===== src/rtl/child_seq_ctrl.sv =====
// rtl/child_seq_ctrl.sv - in-order child launch sequencer; optional per-child timeout via CHILD_SEQ_TIMEOUT_EN
module child_seq_ctrl #(
  parameter  int NUM_CHILD   = 5,
  parameter  int TIMEOUT_W   = 8,
  parameter  int TIMEOUT_CYC = 200,
  localparam int IDX_W       = $clog2(NUM_CHILD)
) (
  input  logic                 clk,
  input  logic                 rst,
  input  logic                 start_i,
  input  logic                 abort_i,
  output logic [NUM_CHILD-1:0] child_start_o,
  input  logic [NUM_CHILD-1:0] child_done_i,
  output logic                 busy_o,
  output logic                 done_o,
  output logic [IDX_W-1:0]     cur_idx_o,
  output logic                 err_o,
  output logic [IDX_W-1:0]     err_idx_o
);

  localparam logic [2:0] S_IDLE   = 3'd0;
  localparam logic [2:0] S_LAUNCH = 3'd1;
  localparam logic [2:0] S_WAIT   = 3'd2;
  localparam logic [2:0] S_FINISH = 3'd3;
  localparam logic [2:0] S_ERROR  = 3'd4;

  localparam logic [IDX_W-1:0] LAST_IDX = IDX_W'(NUM_CHILD - 1);

  if (NUM_CHILD < 2 || TIMEOUT_CYC < 1 || TIMEOUT_CYC > (2 ** TIMEOUT_W) - 1) begin : g_bad_cfg
    $error("child_seq_ctrl: invalid NUM_CHILD/TIMEOUT_CYC configuration");
  end

  logic [2:0]       r_state;
  logic [IDX_W-1:0] r_idx;
  logic             w_done;
  logic             w_last;

`ifdef CHILD_SEQ_TIMEOUT_EN
  localparam logic [TIMEOUT_W-1:0] CNT_LAST = TIMEOUT_W'(TIMEOUT_CYC - 1);
  logic [TIMEOUT_W-1:0] r_cnt;
  logic                 r_err;
  logic [IDX_W-1:0]     r_err_idx;
`endif

  // Only the awaited child's done matters; the others are ignored.
  assign w_done = child_done_i[r_idx];
  assign w_last = (r_idx == LAST_IDX);

  always_ff @(posedge clk) begin
    if (rst) begin
      r_state <= S_IDLE;
      r_idx   <= '0;
`ifdef CHILD_SEQ_TIMEOUT_EN
      r_cnt     <= '0;
      r_err     <= 1'b0;
      r_err_idx <= '0;
`endif
    end else begin
      case (r_state)
        S_IDLE: begin
          if (start_i) begin
            r_state <= S_LAUNCH;
            r_idx   <= '0;
          end
        end
        S_LAUNCH: begin
          if (abort_i) begin
            r_state <= S_IDLE;
            r_idx   <= '0;
          end else begin
            r_state <= S_WAIT;
`ifdef CHILD_SEQ_TIMEOUT_EN
            r_cnt <= '0;
`endif
          end
        end
        S_WAIT: begin
          if (abort_i) begin
            r_state <= S_IDLE;
            r_idx   <= '0;
          end else if (w_done) begin
            if (w_last) begin
              r_state <= S_FINISH;
            end else begin
              r_state <= S_LAUNCH;
              r_idx   <= r_idx + IDX_W'(1);
            end
`ifdef CHILD_SEQ_TIMEOUT_EN
          end else if (r_cnt == CNT_LAST) begin
            r_state   <= S_ERROR;
            r_err     <= 1'b1;
            r_err_idx <= r_idx;
          end else begin
            r_cnt <= r_cnt + TIMEOUT_W'(1);
`endif
          end
        end
        S_FINISH: begin
          r_state <= S_IDLE;
          r_idx   <= '0;
        end
`ifdef CHILD_SEQ_TIMEOUT_EN
        // ERROR keeps idx visible until a new start; abort cannot clear it.
        S_ERROR: begin
          if (start_i) begin
            r_state   <= S_LAUNCH;
            r_idx     <= '0;
            r_err     <= 1'b0;
            r_err_idx <= '0;
          end
        end
`endif
        default: begin
          r_state <= S_IDLE;
          r_idx   <= '0;
        end
      endcase
    end
  end

  always_comb begin
    child_start_o = '0;
    if (r_state == S_LAUNCH) child_start_o[r_idx] = 1'b1;
  end

  assign busy_o    = (r_state != S_IDLE) && (r_state != S_ERROR);
  assign done_o    = (r_state == S_FINISH);
  assign cur_idx_o = r_idx;

`ifdef CHILD_SEQ_TIMEOUT_EN
  assign err_o     = r_err;
  assign err_idx_o = r_err_idx;
`else
  assign err_o     = 1'b0;
  assign err_idx_o = '0;
`endif

endmodule


===== config.mk =====
export PLATFORM = ihp-sg13g2
export DESIGN_NAME = child_seq_ctrl
export DESIGN_NICKNAME = d
export VERILOG_FILES = /design/src/rtl/child_seq_ctrl.sv
export SDC_FILE = /design/constraint.sdc
export NUM_CORES = 1
export LEC_CHECK = 0
export BUFFER_PORTS_ARGS = -buffer_cell sg13g2_buf_2
export CAP_MARGIN = 5
export CORE_AREA = 22 22 85 88
export CTS_BUF_LIST = sg13g2_buf_4
export DETAILED_ROUTE_END_ITERATION = 10
export DIE_AREA = 0 0 107 110
export MAX_ROUTING_LAYER = Metal4
export PLACE_DENSITY_LB_ADDON = 0.1
export SKIP_LAST_GASP = 1
export SLEW_MARGIN = 10
export SYNTH_ARGS = -nofsm -noshare
export SYNTH_HDL_FRONTEND = slang
export SYNTH_SLANG_ARGS = --single-unit

===== constraint.sdc =====
create_clock -name clk -period 2.03 [get_ports clk]
set_input_delay 0.203 -clock clk [delete_from_list [all_inputs] [get_ports clk]]
set_output_delay 0.203 -clock clk [all_outputs]
set_load 0.02 [all_outputs]

### Word level (Yosys, flattened, before mapping)

Index checks and enable logic that the tools add are counted.

| cells by class | value |
|---|---|
| add/subtract/negate cells | 1 |
| order comparisons | 2 |
| equal/unequal tests | 9 |
| multiplexer cells | 17 |
| reduce and logical (&&, ||, !) cells | 6 |

Operator list:

| operator | number |
|---|---|
| two-way mux 3 bit | 8 |
| case mux 3 bit (3 select lines) | 2 |
| inequality test 3 bit, second input constant | 3 |
| equality test 3 x 2 -> 1 bit, second input constant | 2 |
| two-way mux 5 bit | 1 |
| less-than comparator 3 x 4 -> 1 bit, second input constant | 1 |
| two-way mux 2 bit | 2 |
| inequality test 2 bit, second input constant | 2 |
| AND reduction 4 bit | 1 |
| adder 3 x 1 -> 3 bit, second input constant | 1 |
| binary-select mux 1 bit (select 3 bit) | 1 |
| demux 1 bit (select 3 bit) | 1 |
| equality test 3 x 1 -> 1 bit, second input constant | 1 |
| equality test 3 bit, second input constant | 1 |
| >= comparator 3 x 1 -> 1 bit, second input constant | 1 |
| logical NOT 3 bit | 1 |
| nonzero test 3 bit | 1 |
| logical AND 1 bit | 2 |
| two-way mux 1 bit | 2 |
| AND reduction 2 bit | 1 |

| word-level totals | value |
|---|---|
| flip-flop bits (word level) | 6 |
| bits of input ports | 9 |
| logic and storage cells | 37 |

### Logic depth before layout (Yosys ltp)

Gate-level depths: netlist of the first run.

| logic depth | value |
|---|---|
| word-level depth | 5 |
| gate-level depth with buffers | 5 |

### Worst setup path after synthesis of the first run

Ideal clock, no wire load.

| path | value |
|---|---|
| path type | register to register |
| start point | reg r_idx[1], in the netlist cur_idx_o[1] |
| end point | reg r_state[0] |
| library setup time | 0.124 ns |
| arrival time | 0.812 ns |
| required time | 1.906 ns |
| slack | 1.094 ns |
| stages on the path, launching flop included | 6 |
| path buffers | 1 |
| period minus slack after synthesis | 0.936 ns |
| cells stage by stage | dfrbpq_1 > buf_8 > mux2_1 > a22oi_1 > a21o_1 > o21ai_1 |

| on the way | value |
|---|---|
| cells in the longest elaborated chain, start to end | 4 |

Ends and longest elaborated chain:

| element | RTL line | text |
|---|---|---|
| start: declaration | 34 | `logic [IDX_W-1:0] r_idx;` |
| start signal: assignment | 86 | `r_idx <= r_idx + IDX_W'(1);` |
| binary-select mux 1 bit (select 3 bit) | 46 | `assign w_done = child_done_i[r_idx];` |
| two-way mux 1 bit (not written as such) | 46 |  |
| inequality test 3 bit (no source line) | n/a |  |
| AND reduction 2 bit (no source line) | n/a |  |
| end signal: assignment | 51 | `r_state <= S_IDLE;` |
| end signal: assignment | 62 | `r_state <= S_LAUNCH;` |
| end signal: assignment | 68 | `r_state <= S_IDLE;` |
| end: declaration | 33 | `logic [2:0] r_state;` |

No other way between the ends. The select of a mux whose other input is x is not followed.
A chain may end at the register's enable or synchronous reset.

### Worst setup path in the final report of the first run

| path | value |
|---|---|
| start point | reg r_idx[1], in the netlist cur_idx_o[1] |
| end point | out child_start_o[2] |

| on the way | value |
|---|---|
| cells in the longest elaborated chain, start to end | 5 |
| elaborated cells between the ends (all ways) | 6 |
| classes of those cells | order compare (2); mux (3); reduce/logical (1) |

Ends and longest elaborated chain:

| element | RTL line | text |
|---|---|---|
| less-than comparator 3 x 4 -> 1 bit (not written as such) / >= comparator 3 x 1 -> 1 bit (equally long branches) | 123 | `if (r_state == S_LAUNCH) child_start_o[r_idx] = 1'b1;` |
| logical AND 1 bit (not written as such) | 123 |  |
| two-way mux 1 bit (not written as such) | 123 |  |
| demux 1 bit (select 3 bit) * | 123 |  |
| two-way mux 5 bit * | 123 |  |
| end: declaration | 12 | `output logic [NUM_CHILD-1:0] child_start_o,` |

Mark *: on every way between the ends. The rest lies on a longest branch, timed or not.

==> out/metrics.yaml, run 1 <==
timing:
  finalClockSkew_ps: 2.78
  setup_viol: 0
  slew_violations: 0
  slew_headroom_pct: 92.7
  clock.fmax_ghz: 0.890
  rsz0062_at_grt: "no"
  fin_crit_ps: 1120
  worst_pin_slew_ps: 183
  hold_viol_final: 0
  tns_ps: 0
  fin_ws_ps: 906
  layout_worst_path_cycle_share_pct: 55.4
  timing.hold.ws_ps: 237
  drv_fanout: 0
routing:
  routed_via_density: 4.68
  drc: 0
  wl_metal3_um: 919
  drtAntennaViolNets: 0
  wl_mm: 1.73
  drt_iter0_drc: 19
  dr_wl_metal4_um: 0
  wl_metal2_um: 810
  routed-via-count: 360
  wl_per_cell_um: 22.5
  drt_first_pass_iters: 2
final_layout:
  synthToLayoutAreaGrowth_pct: 32.5
  antenna_cells: 0
  drive_gt1_share_pct: 27.3
  nets: 87
grt:
  grt.overflow.total: 0
  antenna_found_initial: 0
  gr-usage-all-layers_pct: 3.06
  grt_pass1_wl_mm: 2.64
  grt_max_degree: 9
  first_global_vias: 409
place:
  io_buffer_count: 18
  globalplace.congestion: 0.612
  post-place-ws_ps: 1080
  dp_hpwl_mm: 1.50
worst_setup_path:
  setup.worst_path.class: "reg2out"
  start_kind: "flip-flop"
  reg2reg_depth: 5
  r2r_setup_slack_ps: 1060
  path_max_fanout: 8
  crit_arrival_ps: 920
  cp.required_ps: 1830
  reg2reg_to: "cur_idx_o[1]$_SDFFE_PP0P_"
  r2r-start: "cur_idx_o[0]$_SDFFE_PP0P_"
  worstSetupEndpointType: "output port"
clocking:
  insertion_delay_ps: 160
  hold_buffers: 0
  cts_sinks: 5
  cts_htree_levels: 1
  cts_buffers: 3
  clkTransAtPathRegs_ps: 30
  clock_path_buffers: 2
  cts_setup_buffers: 0
  root_buffer: "buf_4"
  cts_resized: 0
  cts_tree: "built"
floorplan:
  die_height_um: 110
  rows: 17
  fp.dieArea_mm2: 0.0118
  core_mm2: 0.00404
  taps: 0
  initial_core_util_pct: 17.1
  ioPinCount: 23
  die_x_um: 107
synthesis:
  synthesis.area_um2: 691
  post_synth_inst_count: 51
  yosysSeqAreaShare_pct: 35.4
  synth_seq_cells: 5
  ys.flop_type: "dfrbpq_1"
  ys_types: 22
  syn_area_per_cell_um2: 13.6
  yosys_warnings: 1
hold_path:
  hold_class: "in2reg"
  holdPathStages: 3
  min-delay-start: "start_i"
  hold_path_end: "r_state[0]$_SDFFE_PP0P_"
outcome:
  status: "complete, no violations"
pwr:
  power_w: 0.000244
  p_leak_nw: 195
  ir_drop_uv: 589
  power_density_mw_per_mm2: 266
job:
  drv_cap: 0
## metrics by stage
step	cells	area, µm²	util [%]
after floorplan	58	742	-
after global placement	73	867	21.5
after detailed placement	73	867	21.5
after CTS	77	916	22.7
after global routing	77	916	22.7
final	77	916	22.7
## registers in the layout, indices dropped and copies added, names as in the netlist
register   count
cur_idx_o      3
r_state        2
## cell families after synthesis
kind of cell	share of synthesized area, %
mux	7.87
flops	35.4
other cells	2.10
buf+inv	10.8
simple gates	32.0
compound gates	11.8
## Yosys cell counts, drive strengths merged (2+ instances only)
library cell / instances / area [µm²]
buf: 5 / 52.6
dfrbpq: 5 / 245
and2: 4 / 36.3
inv: 4 / 21.8
nor4: 4 / 43.5
o21ai: 4 / 36.3
mux2: 3 / 54.4
nand2: 3 / 21.8
nor2b: 3 / 27.2
a21o: 2 / 25.4
nand2b: 2 / 18.1
nor2: 2 / 14.5
nor3: 2 / 18.1
## layout make-up
cell class / count / area [µm²]
repair buffers: 20 / 178
flip-flops and latches: 5 / 245
fillers: 308 / 3120
tie cells: 9 / 65.3
clock buffers: 3 / 43.5
clock inverters: 1 / 5.44
inverters: 4 / 21.8
multi-input cells: 35 / 357
## critical path, cell delays in order (launching register included)
cell and delay [ps]:
dfrbpq_1 200, buf_1 180, inv_1 90, nor4_1 150
buf_2 140
## power breakdown
group | internal (W) | switching, W
logic | 0.0000112 | 0.0000141
clock network | 0.0000552 | 0.0000258
registers | 0.000136 | 0.00000147
## layer usage
layer | share of wire, % | up-vias | track usage [%]
Metal1 | - | 217 | -
Metal2 | 47 | 143 | 4.58
Metal3 | 53 | 0 | 4.27
Metal4 | 0 | 0 | 0
Metal5 | 0 | - | -
## placed cells by master, fill, tap and decap left out
| cell type | synthesis | layout |
|---|---|---|
| o21ai_1 | 4 | 4 |
| a22oi_1 | 1 | 1 |
| buf_2 | 0 | 18 |
| nand4_1 | 1 | 1 |
| tielo | 1 | 4 |
| buf_4 | 0 | 3 |
| nor2b_1 | 3 | 3 |
| and2_1 | 4 | 4 |
| or3_1 | 1 | 1 |
| nand3_1 | 1 | 1 |
| inv_1 | 4 | 5 |
| or2_1 | 1 | 1 |
| tiehi | 1 | 5 |
| nand2b_1 | 2 | 2 |
| nor2_1 | 2 | 2 |
| dfrbpq_1 | 5 | 5 |
| mux2_1 | 3 | 3 |
| nor4_1 | 4 | 4 |
| buf_1 | 4 | 2 |
| a21o_1 | 2 | 2 |
| a21oi_1 | 1 | 1 |
| nor3_1 | 2 | 2 |
| nand2_1 | 3 | 3 |
## how the worst max path moves through the flow
stage | from | end | slack [ps] | depth (start not counted)
final | cur_idx_o[1]$_SDFFE_PP0P_ | child_start_o[2] | 910 | 4
after global routing | r_state[0]$_SDFFE_PP0P_ | child_start_o[0] | 850 | 3
after CTS | cur_idx_o[1]$_SDFFE_PP0P_ | child_start_o[2] | 910 | 4
after detailed placement | cur_idx_o[0]$_SDFFE_PP0P_ | cur_idx_o[1]$_SDFFE_PP0P_ | 1080 | 5
after global placement | abort_i | cur_idx_o[1]$_SDFFE_PP0P_ | 1060 | 5
after floorplan | cur_idx_o[1]$_SDFFE_PP0P_ | r_state[0]$_SDFFE_PP0P_ | 1090 | 5
Note: power is estimated with default switching activity, not from simulation.
==> run 2, diff against run 1 <==
--- a/config.mk
+++ b/config.mk
@@ -5,6 +5,7 @@
 export SDC_FILE = /design/constraint.sdc
 export NUM_CORES = 1
 export LEC_CHECK = 0
+export ABC_AREA = 1
 export BUFFER_PORTS_ARGS = -buffer_cell sg13g2_buf_2
 export CAP_MARGIN = 5
 export CORE_AREA = 22 22 85 88
==> constraint.sdc (replaced) <==
create_clock -name clk -period 0.9 [get_ports clk]
set_input_delay 0.09 -clock clk [delete_from_list [all_inputs] [get_ports clk]]
set_output_delay 0.09 -clock clk [all_outputs]
set_load 0.02 [all_outputs]
==> run 2 against run 1 <==
Net effect:
- the run now ends with setup timing unresolved
- global-route usage rose by 0.50 points
- largest cell class unchanged
- sequential power grew to 2.7 times the previous value
- cell area up 41%
- via count grew 49%
- setup slack worse by 980 ps
==> out/metrics.yaml, run 2 <==
synthesis:
  synthesis.area_um2: 811
  synth_seq_cells: 5
  synthTopCellsByArea: "dfrbpq_1 30%, nand2_1 13%, nor2_1 8.1%"
  ys_types: 22
  yosysSeqAreaShare_pct: 30.2
  yosysTopAreaCell: "dfrbpq_1"
  netlist.area_leader.share_pct: 30.2
  synth_most_common_cell: "nand2_1"
  yosys_warnings: 1
  ys.flop_type: "dfrbpq_1"
  post_synth_inst_count: 71
  syn_area_per_cell_um2: 11.4
  synth_common_cells: "14 x nand2_1, 9 x nor2_1, 6 x inv_1"
final_layout:
  fill_cells: 298
  layout.cells.most_common: "buf_2"
  finalNonFillerCells: 119
  largest_register_ffs: 3
  synthToLayoutAreaGrowth_pct: 59.3
  antenna_cells: 0
  final_util_pct: 32.0
  fin_area_mm2: 0.00129
  layout_common_cells: "21 x buf_2, 17 x buf_1, 14 x nand2_1, 7 x inv_1, 7 x nor2_1"
  nets: 129
  drive_gt1_share_pct: 42.0
worst_setup_path:
  r2r-start: "cur_idx_o[0]$_SDFFE_PP0P_"
  worstSetupEndpointType: "flip-flop"
  reg2reg_depth: 10
  crit_arrival_ps: 1010
  setup.worst_path.class: "reg2reg"
  start_kind: "flip-flop"
  crit_path_start: "cur_idx_o[0]$_SDFFE_PP0P_"
  r2r_setup_slack_ps: -80
  reg2reg_to: "cur_idx_o[1]$_SDFFE_PP0P_"
  cp.required_ps: 940
  path_max_fanout: 6
clocking:
  cts_sinks: 5
  cts_htree_levels: 1
  cts_tree: "built"
  root_buffer: "buf_4"
  clkTransAtPathRegs_ps: 30
  cts_buffers: 3
  insertion_delay_ps: 160
  clock_path_buffers: 2
pwr:
  p_leak_nw: 174
  power_density_mw_per_mm2: 724
  ir_drop_uv: 4130
  power_w: 0.000935
hold_path:
  hold_path_end: "r_state[0]$_SDFFE_PP0P_"
  hold_class: "in2reg"
  holdPathStages: 2
  min-delay-start: "rst"
timing:
  fin_crit_ps: 977
  hold_viol_final: 0
  slew_headroom_pct: 95.6
  fin_ws_ps: -76.9
  finalClockSkew_ps: 1.42
  clock.fmax_ghz: 1.02
  layout_worst_path_cycle_share_pct: 109
  drv_fanout: 0
  slew_violations: 0
  rsz0062_at_grt: "yes"
  worst_pin_slew_ps: 110
  setup_viol: 6
floorplan:
  fp.dieArea_mm2: 0.0118
  initial_core_util_pct: 20.1
  core_mm2: 0.00404
  die_x_um: 107
  ioPinCount: 23
  rows: 17
  taps: 0
  die_height_um: 110
place:
  globalplace.congestion: 0.587
  dpl-instance-area_mm2: 0.00115
  dp_hpwl_mm: 1.77
  io_buffer_count: 18
  place_inst: 109
  post-place-ws_ps: -95.0
grt:
  first_global_vias: 560
  grt.overflow.total: 0
  gr-usage-all-layers_pct: 3.56
  antenna_found_initial: 0
  grt_pass1_wl_mm: 3.19
  grt_max_degree: 8
outcome:
  status: "finished with violations"
  violations: "setup timing"
routing:
  drt_iter0_drc: 10
  drtAntennaViolNets: 0
  routed-via-count: 537
  drc: 0
  wl_per_cell_um: 18.1
  routed_via_density: 4.51
  wl_mm: 2.15
  drt_first_pass_iters: 3
job:
  drv_cap: 0
[run 2: cell count changes in the layout (fill, tap and decap cells not counted), sizes merged, moves of 3 or more]
cell	change
and2	-4
buf	+21
inv	+6
mux2	-3
nand2	+15
nor2	+9
o21ai	-4
[run 2: metrics by stage]
step                hold WS [ps]  TNS [ps]
finish                      54.7      -275
global route                55.1      -799
CTS                         54.5      -231
detailed placement           219      -288
global placement             219      -181
floorplan                    146         0
[run 2: kinds of logic after synthesis]
logic type	after synthesis	share of synthesized area [%]
simple gates	48	53.2
buf+inv	14	11.2
flops	5	30.2
other cells	2	1.79
compound gates	1	1.79
xor+xnor	1	1.79
[run 2: power breakdown]
part,switching (W),internal (W),total (W)
Combinational,0.000189,0.000187,0.000376
Clock,0.0000581,0.000125,0.000183
Sequential,0.0000256,0.000350,0.000376
Total,0.000273,0.000662,0.000935
[run 2: worst max path at each step]
stage | endpoint | slack (ps)
finish | cur_idx_o[1]$_SDFFE_PP0P_ | -80
global route | cur_idx_o[1]$_SDFFE_PP0P_ | -160
CTS | cur_idx_o[0]$_SDFFE_PP0P_ | -70
detailed placement | cur_idx_o[0]$_SDFFE_PP0P_ | -90
global placement | cur_idx_o[1]$_SDFFE_PP0P_ | -70
floorplan | cur_idx_o[1]$_SDFFE_PP0P_ | 9
[run 2: cell type report]
type                       instances  area, µm²  share of cell area [%]
multi-input combinational         50        497                    38.5
clock buffer                       3       43.5                    3.37
sequential                         5        252                    19.5
clock inverter                     1       5.44                   0.421
tie                                9       65.3                    5.06
inverter                          10       61.7                    4.78
timing repair buffer              41        367                    28.4
[run 2: critical path, cell delays in order (launching register included)]
cell and delay, ps:
dfrbpq_2 190, buf_8 80, nor2_2 60, nand2_2 70
nor2b_2 60, nor2_2 40, nand2_2 30, nand3_1 90
buf_2 110, nand2b_1 40, nor2b_1 80
[run 2: what timing repair did]
item | CTS | global route
endpoints found under the hold margin | 0 | 0
setup buffers | 6 | 2
hold buffers | 0 | 0
pin swaps | 5 | 0
resized for setup | 7 | 3
setup endpoints to repair | 9 | 10
[run 2: routing by layer]
layer,up-vias,track usage [%],wire [µm]
Metal5,-,-,0
Metal4,0,0,3
Metal3,2,3.66,908
Metal2,225,6.99,1240
Metal1,310,-,-
